## config.mk

```make
export PLATFORM = ihp-sg13g2
export DESIGN_NAME = uop_queue
export DESIGN_NICKNAME = d
export VERILOG_FILES = /design/src/rtl/uop_queue_pkg.sv /design/src/rtl/uop_queue_ram.sv /design/src/rtl/uop_queue.sv
export SDC_FILE = /design/constraint.sdc
export NUM_CORES = 1
export LEC_CHECK = 0
export BUFFER_PORTS_ARGS = -buffer_cell sg13g2_buf_2
export CORE_MARGIN = 17
export CORE_UTILIZATION = 46
export DETAILED_ROUTE_END_ITERATION = 8
export GPL_TIMING_DRIVEN = 1
export HOLD_SLACK_MARGIN = 0.08
export PLACE_DENSITY_LB_ADDON = 0.15
export SLEW_MARGIN = 20
export SYNTH_ARGS = -nofsm -noshare
export SYNTH_HDL_FRONTEND = slang
export SYNTH_SLANG_ARGS = --single-unit
```

## constraint.sdc

```tcl
create_clock -name clk -period 1.6 [get_ports clk]
set_input_delay 0.32 -clock clk [delete_from_list [all_inputs] [get_ports clk]]
set_output_delay 0.32 -clock clk [all_outputs]
set_load 0.01 [all_outputs]
```

## src/rtl/uop_queue_pkg.sv

```systemverilog
// Shared frontend definitions: the decoded micro-op entry carried from decode to rename.
package uop_queue_pkg;

  localparam int XLEN  = 32;
  localparam int REG_W = 5;
  localparam int BHR_W = 10;

  typedef struct packed {
    logic             uop;
    logic             eoi;
    logic [REG_W-1:0] dr;
    logic [REG_W-1:0] sr1;
    logic [REG_W-1:0] sr2;
    logic [XLEN-1:0]  imm;
    logic             use_imm;
    logic [XLEN-1:0]  pc;
    logic             exception;
    logic [BHR_W-1:0] bhr;
  } uop_entry_t;

  localparam int ENTRY_W = $bits(uop_entry_t);

endpackage

```

## src/rtl/uop_queue_ram.sv

```systemverilog
// Entry storage for the uop queue: one synchronous write port, one asynchronous read port.
// Contents are intentionally not reset; validity is tracked by the pointer logic.
module uop_queue_ram #(
  parameter int DEPTH = 8,
  parameter int W     = 93,
  parameter int AW    = $clog2(DEPTH)
) (
  input  logic          clk,
  input  logic          we,
  input  logic [AW-1:0] waddr,
  input  logic [W-1:0]  wdata,
  input  logic [AW-1:0] raddr,
  output logic [W-1:0]  rdata
);

  logic [W-1:0] mem [DEPTH];

  always_ff @(posedge clk) begin
    if (we) begin
      mem[waddr] <= wdata;
    end
  end

  assign rdata = mem[raddr];

endmodule

```

## src/rtl/uop_queue.sv

```systemverilog
// Decode-to-rename decoupling FIFO with a registered early stall that leaves SKID entries
// free for uops already in flight in the frontend when stall_out asserts.
module uop_queue #(
  parameter int XLEN  = uop_queue_pkg::XLEN,
  parameter int DEPTH = 8,
  parameter int SKID  = 2,
  parameter int BHR_W = uop_queue_pkg::BHR_W
) (
  input  logic                     clk,
  input  logic                     rst,
  input  logic                     flush,
  input  logic                     enq_valid,
  input  logic                     enq_uop,
  input  logic                     enq_eoi,
  input  logic [4:0]               enq_dr,
  input  logic [4:0]               enq_sr1,
  input  logic [4:0]               enq_sr2,
  input  logic [XLEN-1:0]          enq_imm,
  input  logic                     enq_use_imm,
  input  logic [XLEN-1:0]          enq_pc,
  input  logic                     enq_exception,
  input  logic [BHR_W-1:0]         enq_bhr,
  output logic                     stall_out,
  output logic                     deq_valid,
  input  logic                     deq_ready,
  output logic                     deq_uop,
  output logic                     deq_eoi,
  output logic [4:0]               deq_dr,
  output logic [4:0]               deq_sr1,
  output logic [4:0]               deq_sr2,
  output logic [XLEN-1:0]          deq_imm,
  output logic                     deq_use_imm,
  output logic [XLEN-1:0]          deq_pc,
  output logic                     deq_exception,
  output logic [BHR_W-1:0]         deq_bhr,
  output logic [$clog2(DEPTH):0]   count,
  output logic                     overflow_err
);

  import uop_queue_pkg::uop_entry_t;
  import uop_queue_pkg::ENTRY_W;

  localparam int AW = $clog2(DEPTH);
  localparam int CW = AW + 1;
  localparam logic [CW-1:0] FULL_CNT  = CW'(DEPTH);
  localparam logic [CW-1:0] STALL_CNT = CW'(DEPTH - SKID - 1);

  logic [AW-1:0] head, tail;
  logic [CW-1:0] count_next;
  logic          enq_fire, deq_fire, full;
  logic          stall_next, ovf_event;
  uop_entry_t    wr_entry, rd_entry;

  assign full      = (count == FULL_CNT);
  assign deq_valid = (count != '0);
  assign deq_fire  = deq_valid && deq_ready;
  assign enq_fire  = enq_valid && (!full || deq_fire) && !flush;
  // A flush-cycle enqueue is discarded by design, not a frontend protocol violation.
  assign ovf_event = enq_valid && full && !deq_fire && !flush;

  always_comb begin
    count_next = count;
    stall_next = 1'b0;
    if (flush) begin
      count_next = '0;
    end else begin
      count_next = count + CW'(enq_fire) - CW'(deq_fire);
      stall_next = (count_next > STALL_CNT);
    end
  end

  always_ff @(posedge clk or negedge rst) begin
    if (!rst) begin
      head         <= '0;
      tail         <= '0;
      count        <= '0;
      stall_out    <= 1'b0;
      overflow_err <= 1'b0;
    end else begin
      count     <= count_next;
      stall_out <= stall_next;
      if (ovf_event) begin
        overflow_err <= 1'b1;
      end
      if (flush) begin
        head <= '0;
        tail <= '0;
      end else begin
        // Power-of-two depth: pointer overflow is the wrap to entry 0.
        if (enq_fire) tail <= tail + 1'b1;
        if (deq_fire) head <= head + 1'b1;
      end
    end
  end

  always_comb begin
    wr_entry           = '0;
    wr_entry.uop       = enq_uop;
    wr_entry.eoi       = enq_eoi;
    wr_entry.dr        = enq_dr;
    wr_entry.sr1       = enq_sr1;
    wr_entry.sr2       = enq_sr2;
    wr_entry.imm       = enq_imm;
    wr_entry.use_imm   = enq_use_imm;
    wr_entry.pc        = enq_pc;
    wr_entry.exception = enq_exception;
    wr_entry.bhr       = enq_bhr;
  end

  uop_queue_ram #(
    .DEPTH (DEPTH),
    .W     (ENTRY_W),
    .AW    (AW)
  ) u_ram (
    .clk   (clk),
    .we    (enq_fire),
    .waddr (tail),
    .wdata (wr_entry),
    .raddr (head),
    .rdata (rd_entry)
  );

  assign deq_uop       = rd_entry.uop;
  assign deq_eoi       = rd_entry.eoi;
  assign deq_dr        = rd_entry.dr;
  assign deq_sr1       = rd_entry.sr1;
  assign deq_sr2       = rd_entry.sr2;
  assign deq_imm       = rd_entry.imm;
  assign deq_use_imm   = rd_entry.use_imm;
  assign deq_pc        = rd_entry.pc;
  assign deq_exception = rd_entry.exception;
  assign deq_bhr       = rd_entry.bhr;

endmodule

```

==> run_results.csv, run 1 <==
group,metric,value,unit
timing,finalHoldViolCount,0,
global_routing,grt_first_pass_wirelength,164600,um
global_routing,grt_max_degree,17,
clock_tree,cts_tree,"done",
critical_path,critical-path-slowest-cell,"dfrbpq_2",
worst_hold_path,hold_path_cell_cnt,2,
yosys,post-synth-top-area-cell,"dfrbpq_1",
critical_path,critical-path-top-delay-family,"buffers and inverters",
place,place.port_buffers,197,
clock_tree,clkTransAtPathRegs,0.03,ns
critical_path,critical_path_arrival,1.37,ns
critical_path,critical_path.n_buffers_inverters,4,
yosys,synth_cell_types,33,
run_status,outcome,"complete, but fails checks",
timing,worst-slew-pin-transition,0.3687,ns
yosys,mean_cell_area_of_the_mapped_netlist,30.74,sq um
critical_path,worstSetupPathType,"flop to output pin",
clock_tree,cts_sinks,756,
timing,setup_total_negative_slack,-2.828,ns
timing,worst_clock_skew,0.005288,ns
routing,dr.first_iter.drc_count,645,
clock_tree,cts_hold_repair.buffers,0,
global_routing,number_of_antenna_violations_at_the_first_check_in_global_routing,0,
worst_hold_path,worst_hold_startpoint,"flush",
floorplanning,die_extent_in_x,409.1,um
critical_path,critPathRequiredTime,1.28,ns
routing,vias_per_cell,5.812,
routing,route.detailed.wl_per_inst,34.61,um
critical_path,worst_r2r_startpoint,"count[0]$_DFF_PN0_",
critical_path,path_max_fanout,8,
flow_run,max-cap-violations,0,
timing,slew-limit-headroom,85.29,%
critical_path,cp_num_cells,6,
yosys,synth_ff_type,"dfrbpq_1",
power,power.density_cell_area,672.9,mW/mm^2
power,cellLeakagePower,4477,nW
critical_path,reg2reg_setup_slack,0.16,ns
timing,final_min_period_over_clock_period,105.6,%
routing,final_antenna_net_count,0,
final_layout,num-nets-final,3272,
yosys,synthCells,2105,
power,fin_total_pwr,0.05216,W
place,dp_cells,3034,
final_layout,instances_no_fill,3174,
worst_hold_path,path_class_of_the_lowest_slack_min_delay_path,"primary input to flop",
critical_path,cp_capture_type,"output pin",
critical_path,worstSetupStartpoint,"head[2]$_DFFE_PN0P_",
final_layout,synthToLayoutAreaGrowth,19.78,%
global_routing,global_route.usage.total,8.444,%
final_layout,fin_util,55.89,%
timing,fanout_violations,1,
routing,final_routed_wirelength,109800,um
timing,fmax,0.5918,GHz
timing,unrepaired_setup_endpoints_after_global_routing,"true",
place,place.detailed.hpwl,81190,um
yosys,synth_area,0.06472,sq mm
place,gp_congestion,0.4905,
yosys,synth_warnings,1,
floorplanning,num_tap_cells,0,
clock_tree,clock-root-buffer,"buf_16",
critical_path,start_kind,"flop",
floorplanning,floorplan.die_area,0.1673,sq mm
floorplanning,initial_utilization,46.66,%
yosys,yosys-top-cells-count,"mux2_1, dfrbpq_1, mux4_1",
timing,layout_min_cycle_time,1.690,ns
clock_tree,ctsLongestPathBuffers,3,
yosys,ys_seq_elements,756,
clock_tree,clkLatencyLatePin,0.35,ns
run_status,violated_checks,"fanout limit, setup timing",
final_layout,layout-drive-gt1-share,16.98,%
clock_tree,h_tree_depth_reported_by_cts,4,
final_layout,antenna_cells_inserted,0,
yosys,synth_top_area_share,57.23,%
critical_path,max_stage_delay,0.24,ns
critical_path,critical_path_cell_sequence,"buf_8, buf_16, buf_8, mux4_1, mux2_1, buf_2",
floorplanning,die_h,409.1,um
critical_path,critical-path-top-cell-by-count,"buf_8",
routing,drt_first_pass_iters,4,
global_routing,grt_pass1_vias,21170,
routing,drc,0,
routing,via_count,18450,
floorplanning,boundaryPins,198,
yosys,synthMostInstantiatedCell,"mux2_1",
power,worst_ir_drop_vdd,15.00,mV
timing,fin_ws,-0.08980,ns
floorplanning,cell_rows,98,
global_routing,grt_overflow,0,
timing,drv_slew,0,
floorplanning,core-area,0.1387,sq mm
yosys,synth.yosys.seq_area_share,57.23,%
clock_tree,cts_inserted_buffers,112,
timing,fin_worst_hold_slack,0.1598,ns
yosys,yosys-top-cells-area,"dfrbpq_1, mux2_1, mux4_1",
timing,setup_viol,72,
critical_path,r2r.worst_path.cells,7,
==> area by class of cell <==
| class | instances | area (sq um) |
|---|---|---|
| clock buffers | 113 | 5126 |
| tie cells | 744 | 5400 |
| clock inverters | 1 | 10.89 |
| fillers | 6707 | 61170 |
| inverters | 2 | 10.89 |
| repair buffers | 463 | 6898 |
| multi-input cells | 1095 | 23030 |
| flip-flops and latches | 756 | 37040 |
==> what timing repair did <==
action,in CTS,in global routing
setup endpoints to repair,93,93
setup buffers,8,19
resized for setup,128,27
==> through the flow <==
step           area (sq um)  setup WS [ns]
5_1_grt               77520        -0.2386
6_report              77520       -0.08980
2_1_floorplan         70110         0.2510
3_3_place_gp          70600        -0.1261
3_5_place_dp          70600        -0.1010
4_1_cts               77060        -0.1930
==> cells by family (layout without fill, tap and decap cells) <==
group / count (synthesis) / in the layout / share of synthesized area [%]
AND/OR/NAND/NOR: 52 / 52 / 0.7598
flip-flops: 756 / 756 / 57.23
AO/OA/AOI/OAI: 12 / 12 / 0.1878
multiplexers: 1025 / 1025 / 34.47
XOR/XNOR: 6 / 6 / 0.1346
buffers and inverters: 253 / 579 / 7.205
other: 1 / 744 / 0.01121
==> state kept, by name (all words and copies together) (netlist names) <==
name          cells
overflow_err      1
count             4
u_ram.mem       744
head              3
tail              3
stall_out         1
==> layer usage <==
layer	track usage (%)	wire length [um]	share of wire, %
Metal5	0	11	0.010
Metal3	14.46	50670	46
Metal4	0	626	0.57
Metal2	19.77	58530	53
==> path summary, 6_finish.rpt <==
| check | endpoint |
|---|---|
| min in group asynchronous | count[1]$_DFF_PN0_ |
| max in group asynchronous | count[3]$_DFF_PN0_ |
| setup / recovery | deq_pc[0] |
| hold / removal | count[0]$_DFF_PN0_ |
| hold reg to reg | u_ram.mem[1][38]$_DFFE_PP_ |
| setup reg to reg | u_ram.mem[0][81]$_DFFE_PP_ |
==> worst reg2reg max path, stage delays in order (launching register included) <==
cell and delay (ns):
dfrbpq_1 0.27, nor4_2 0.08, nand2_1 0.06, buf_4 0.11, nand3_1 0.31, buf_4 0.22
buf_8 0.12, mux2_1 0.14
==> cell usage in the layout (no fill, tap or decap), drive strengths merged <==
master,synthesis,layout
mux4,186,186
a221oi,1,1
or2,1,1
inv,2,3
nand3,11,11
a21oi,5,5
nand4,4,4
xor2,3,3
nor4,2,2
o21ai,4,4
nand3b,2,2
buf,251,576
xnor2,3,3
or4,1,1
nand2,6,6
dfrbpq,756,756
tiehi,1,744
mux2,839,839
nor2b,5,5
nand2b,4,4
or3,1,1
nor2,12,12
and2,3,3
a21o,2,2
==> power by group <==
group	total, W	switching, W	internal (W)
Clock	0.0157	0.00547	0.0103
Combinational	0.00575	0.00205	0.00371
Sequential	0.0307	0.00102	0.0297
No activity file was read; power rests on OpenSTA's default activity.
==> run 2: changes to the inputs <==
--- a/config.mk
+++ b/config.mk
@@ -6,12 +6,14 @@
 export NUM_CORES = 1
 export LEC_CHECK = 0
 export BUFFER_PORTS_ARGS = -buffer_cell sg13g2_buf_2
-export CORE_MARGIN = 17
+export CORE_MARGIN = 20
 export CORE_UTILIZATION = 46
+export CTS_BUF_LIST = sg13g2_buf_16
 export DETAILED_ROUTE_END_ITERATION = 8
 export GPL_TIMING_DRIVEN = 1
 export HOLD_SLACK_MARGIN = 0.08
 export PLACE_DENSITY_LB_ADDON = 0.15
+export SKIP_CTS_REPAIR_TIMING = 1
 export SLEW_MARGIN = 20
 export SYNTH_ARGS = -nofsm -noshare
 export SYNTH_HDL_FRONTEND = slang
==> run 2 against run 1 <==
  * The run still ends with fanout limit, setup timing unresolved
  * Via count is 0.38% lower
  * Power barely moved
  * Clock skew rose by 0.0035 ns
  * Critical endpoint is now deq_dr[4]
  * Largest power group unchanged
  * Highest routed layer unchanged
==> run_results.csv, run 2 (same netlist as run 1, synthesis figures left out) <==
group,metric,value,unit
critical_path,r2r.worst_path.cells,8,
floorplanning,boundaryPins,198,
place,place.port_buffers,197,
final_layout,fillerInstances,6808,
global_routing,number_of_antenna_violations_at_the_first_check_in_global_routing,1,
final_layout,layout.cells.most_common_list,"mux2_1, dfrbpq_1, tiehi",
power,power.density_cell_area,682.6,mW/mm^2
power,cellLeakagePower,4512,nW
final_layout,largest_register_ffs,744,
power,p_int,0.04360,W
final_layout,num-nets-final,3275,
routing,via_count,18380,
timing,fanout_violations,1,
floorplanning,core-area,0.1389,sq mm
critical_path,critPathRequiredTime,1.28,ns
timing,fin_ws,-0.09345,ns
routing,dr.first_iter.drc_count,666,
routing,final_antenna_net_count,0,
final_layout,layout-drive-gt1-share,16.71,%
power,switchingPower,0.008556,W
final_layout,fin_util,55.03,%
final_layout,final_common_cell,"mux2_1",
timing,final_min_period_over_clock_period,105.8,%
routing,drc,0,
flow_run,max-cap-violations,0,
global_routing,grt_max_degree,17,
clock_tree,h_tree_depth_reported_by_cts,4,
timing,layout_min_cycle_time,1.693,ns
place,place.detailed.hpwl,81840,um
clock_tree,cts_inserted_buffers,112,
floorplanning,die_extent_in_x,415.1,um
timing,fin_worst_hold_slack,0.1488,ns
final_layout,antenna_cells_inserted,0,
worst_hold_path,hold_path_cell_cnt,2,
critical_path,start_kind,"flop",
floorplanning,initial_utilization,46.60,%
global_routing,grt_first_pass_wirelength,165500,um
worst_hold_path,path_class_of_the_lowest_slack_min_delay_path,"primary input to flop",
floorplanning,floorplan.die_area,0.1723,sq mm
run_status,outcome,"complete, but fails checks",
final_layout,synthToLayoutAreaGrowth,18.08,%
timing,worst-slew-pin-transition,0.2652,ns
timing,slew-limit-headroom,89.42,%
critical_path,cp_capture_type,"output pin",
routing,final_routed_wirelength,109600,um
routing,vias_per_cell,5.784,
power,p_clk_share,30.1,%
timing,worst_clock_skew,0.008748,ns
power,worst_ir_drop_vdd,10.83,mV
timing,setup_viol,79,
floorplanning,cell_rows,98,
global_routing,global_route.usage.total,8.249,%
critical_path,reg2reg_setup_slack,0.13,ns
critical_path,critical_path_arrival,1.37,ns
global_routing,grt_overflow,0,
final_layout,largest_register_by_flop_count,"u_ram.mem",
power,combinationalPowerShare,11.0,%
final_layout,layout_top_registers,"u_ram.mem: 744 flops, count: 4 flops",
power,power_frac_seq,58.9,%
timing,fmax,0.5905,GHz
power,fin_total_pwr,0.05216,W
timing,drv_slew,0,
clock_tree,clkLatencyLatePin,0.35,ns
clock_tree,clkTransAtPathRegs,0.03,ns
clock_tree,cts_sinks,756,
routing,drt_first_pass_iters,4,
run_status,violated_checks,"fanout limit, setup timing",
power,power_switching_share,16.40,%
critical_path,path_max_fanout,8,
floorplanning,num_tap_cells,0,
place,total_cell_area_at_the_placement_stage,0.07019,sq mm
final_layout,finalInstanceArea,0.07641,sq mm
clock_tree,cts_tree,"done",
clock_tree,ctsLongestPathBuffers,3,
critical_path,worstSetupPathType,"flop to output pin",
timing,finalHoldViolCount,0,
global_routing,grt_pass1_vias,21240,
clock_tree,clock-root-buffer,"buf_16",
routing,route.detailed.wl_per_inst,34.49,um
place,gp_congestion,0.4931,
floorplanning,die_h,415.1,um
timing,unrepaired_setup_endpoints_after_global_routing,"true",
run 2: final timing paths:
check | to | startpoint
max reg2reg | u_ram.mem[2][75]$_DFFE_PP_ | count[0]$_DFF_PN0_
min in group asynchronous | stall_out$_DFF_PN0_ | rst
min reg2reg | overflow_err$_DFFE_PN0P_ | overflow_err$_DFFE_PN0P_
min | tail[1]$_DFFE_PN0P_ | flush
max | deq_dr[4] | head[2]$_DFFE_PN0P_
max in group asynchronous | head[0]$_DFFE_PN0P_ | rst
run 2: cell type report:
cell class / count / area (sq um) / area share (%)
tie: 744 / 5400 / 7.066
clock inverter: 1 / 10.89 / 0.01425
timing repair buffer: 466 / 5784 / 7.570
clock buffer: 113 / 5126 / 6.708
sequential: 756 / 37040 / 48.47
inverter: 2 / 10.89 / 0.01425
multi-input combinational: 1095 / 23040 / 30.15
run 2: metrics by stage:
| step | setup TNS (ns) | std cells | setup WS (ns) |
|---|---|---|---|
| after floorplan | 0 | 2848 | 0.2510 |
| after global placement | -34.54 | 3041 | -0.1325 |
| after detailed placement | -35.56 | 3041 | -0.1358 |
| after CTS | -22.61 | 3155 | -0.3220 |
| after global routing | -14.71 | 3177 | -0.2054 |
| final | -2.937 | 3177 | -0.09345 |
run 2: power groups by stage:
stage / registers [W] / logic (W) / clock network, W
global route: 0.0309 / 0.00628 / 0.0166
floorplan: 0.0305 / 0.00426 / 0
global placement: 0.0308 / 0.00556 / 0
detailed placement: 0.0309 / 0.00562 / 0
CTS: 0.0307 / 0.00568 / 0.0159
finish: 0.0307 / 0.00574 / 0.0157
run 2: layer usage:
layer | vias up | GRT usage, % | part of all wire, % | wire length (um)
Metal1 | 9948 | - | - | -
Metal2 | 8353 | 19.86 | 54 | 59650
Metal3 | 73 | 13.70 | 45 | 49370
Metal4 | 2 | 0 | 0.50 | 548
Metal5 | - | 0 | 0.013 | 14
run 2: critical path, stage by stage (launching register included):
cell and delay [ns]:
dfrbpq_2 0.20, buf_8 0.12, buf_8 0.11, buf_4 0.11
mux4_1 0.22, mux2_1 0.16, buf_2 0.11
==> run 3: changes to the inputs <==
--- a/config.mk
+++ b/config.mk
@@ -13,6 +13,7 @@
 export GPL_TIMING_DRIVEN = 1
 export HOLD_SLACK_MARGIN = 0.08
 export PLACE_DENSITY_LB_ADDON = 0.15
+export REMOVE_ABC_BUFFERS = 1
 export SKIP_CTS_REPAIR_TIMING = 1
 export SLEW_MARGIN = 20
 export SYNTH_ARGS = -nofsm -noshare
==> run 3 against run 2 <==
  * Combinational power grew 2%
  * Largest cell class unchanged
  * The flow still finishes with violations (fanout limit, setup timing)
  * Sequential power is essentially flat
  * Sequential cell count is the same
  * Clock power is essentially flat
  * Via count grew 1.7%
  * Critical path type unchanged
==> run_results.csv, run 3 (same netlist as run 1, synthesis figures left out) <==
group,metric,value,unit
final_layout,layout-drive-gt1-share,17.42,%
floorplanning,die_h,415.1,um
final_layout,synthToLayoutAreaGrowth,20.63,%
critical_path,critical_path_cell_sequence,"buf_8, buf_16, buf_16, buf_16, mux4_1, mux2_1, buf_2",
timing,drv_slew,0,
routing,route.detailed.wl_per_inst,34.41,um
floorplanning,boundaryPins,198,
timing,fanout_violations,1,
clock_tree,clock-root-buffer,"buf_16",
timing,fin_ws,-0.1092,ns
floorplanning,core-area,0.1389,sq mm
timing,setup_viol,92,
critical_path,max_stage_delay,0.25,ns
power,worst_ir_drop_vdd,12.54,mV
final_layout,finalInstanceArea,0.07807,sq mm
place,place.port_buffers,197,
critical_path,critical-path-slowest-cell,"mux4_1",
final_layout,antenna_cells_inserted,0,
routing,final_routed_wirelength,110200,um
global_routing,grt_first_pass_wirelength,165500,um
global_routing,grt_max_degree,17,
critical_path,critPathRequiredTime,1.28,ns
floorplanning,num_tap_cells,0,
global_routing,number_of_antenna_violations_at_the_first_check_in_global_routing,0,
clock_tree,cts_sinks,756,
global_routing,grt_pass1_vias,21580,
critical_path,start_kind,"flop",
routing,dr.first_iter.drc_count,605,
floorplanning,cell_rows,98,
critical_path,path_max_fanout,8,
routing,via_count,18690,
floorplanning,die_extent_in_x,415.1,um
timing,finalHoldViolCount,0,
run_status,violated_checks,"fanout limit, setup timing",
final_layout,layout_top_registers,"u_ram.mem: 744 flops, count: 4 flops",
critical_path,worstSetupPathType,"flop to output pin",
final_layout,num-nets-final,3302,
critical_path,critical_path_arrival,1.39,ns
timing,layout_min_cycle_time,1.709,ns
critical_path,critical-path-top-cell-by-count,"buf_16",
clock_tree,cts_inserted_buffers,112,
clock_tree,clkLatencyLatePin,0.35,ns
final_layout,largest_register_ffs,744,
place,gp_congestion,0.4978,
routing,vias_per_cell,5.834,
routing,drt_first_pass_iters,4,
floorplanning,floorplan.die_area,0.1723,sq mm
routing,final_antenna_net_count,0,
place,pre_cts_ws,-0.1812,ns
global_routing,global_route.usage.total,8.239,%
timing,final_min_period_over_clock_period,106.8,%
clock_tree,clkTransAtPathRegs,0.02,ns
power,cellLeakagePower,4460,nW
place,place.detailed.hpwl,81670,um
place,total_cell_area_at_the_placement_stage,0.07106,sq mm
flow_run,max-cap-violations,0,
clock_tree,ctsLongestPathBuffers,3,
routing,drc,0,
timing,worst_clock_skew,0.007610,ns
run_status,outcome,"complete, but fails checks",
power,power.density_cell_area,669.5,mW/mm^2
critical_path,cp_capture_type,"output pin",
final_layout,largest_register_by_flop_count,"u_ram.mem",
final_layout,final_common_cell,"mux2_1",
timing,fmax,0.5851,GHz
global_routing,grt_overflow,0,
timing,unrepaired_setup_endpoints_after_global_routing,"true",
final_layout,layout.cells.most_common_list,"mux2_1, dfrbpq_1, tiehi",
clock_tree,h_tree_depth_reported_by_cts,4,
timing,slew-limit-headroom,87.25,%
timing,worst-slew-pin-transition,0.3198,ns
worst_hold_path,path_class_of_the_lowest_slack_min_delay_path,"primary input to asynchronous set/reset pin",
clock_tree,cts_tree,"done",
floorplanning,initial_utilization,46.60,%
run 3: changes by cell type in the layout (fill, tap and decap cells not counted), sizes merged:
| cell | before | now |
|---|---|---|
| buf | 579 | 606 |
run 3: layout make-up:
class                           instances  area [sq um]
Sequential cell                       756         37040
Inverter                                2         10.89
Clock inverter                          1         10.89
Fill cell                            6705         60800
Timing Repair Buffer                  493          7437
Multi-Input combinational cell       1095         23050
Tie cell                              744          5400
Clock buffer                          113          5126
run 3: power breakdown:
group	internal (W)	total [W]	switching (W)
sequential	0.0297	0.0307	0.00101
combinational	0.00374	0.00583	0.00209
clock	0.0103	0.0158	0.00550
total	0.0437	0.0523	0.00860
run 3: per-stage QoR:
stage	setup TNS [ns]	std cells	utilization, %	hold slack [ns]	total power [W]
floorplan	-2395.47	2597	-	0.2842	0.03538
global placement	-0.1414	3058	51.17	0.3082	0.03636
detailed placement	-1.618	3059	51.17	0.3011	0.03655
CTS	-26.33	3173	54.87	0.1022	0.05237
global route	-17.75	3204	56.22	0.1116	0.05389
finish	-4.017	3204	56.22	0.1818	0.05227
run 3: final timing paths:
check,from,slack (ns),to,cells after the start
min in group clk,enq_dr[3],0.22,u_ram.mem[5][89]$_DFFE_PP_,2
worst min-delay path,rst,0.18,stall_out$_DFF_PN0_,1
worst min register to register,u_ram.mem[0][75]$_DFFE_PP_,0.31,u_ram.mem[0][75]$_DFFE_PP_,1
worst max register to register,count[1]$_DFF_PN0_,0.14,u_ram.mem[6][44]$_DFFE_PP_,7
max in group asynchronous,rst,1.14,head[2]$_DFFE_PN0P_,2
worst max-delay path,head[2]$_DFFE_PN0P_,-0.11,deq_pc[17],7
run 3: per-layer routing:
| metal | up-vias | track usage, % | wire length, um |
|---|---|---|---|
| Metal4 | 0 | 0.01457 | 473 |
| Metal1 | 10010 | - | - |
| Metal5 | - | 0 | 0 |
| Metal2 | 8611 | 19.40 | 59090 |
| Metal3 | 74 | 14.03 | 50690 |
run 3: critical path: cells and delay by family (launching register included):
family	cells	cell delay, ns
buf+inv	5	0.44
flops	1	0.22
mux	2	0.39
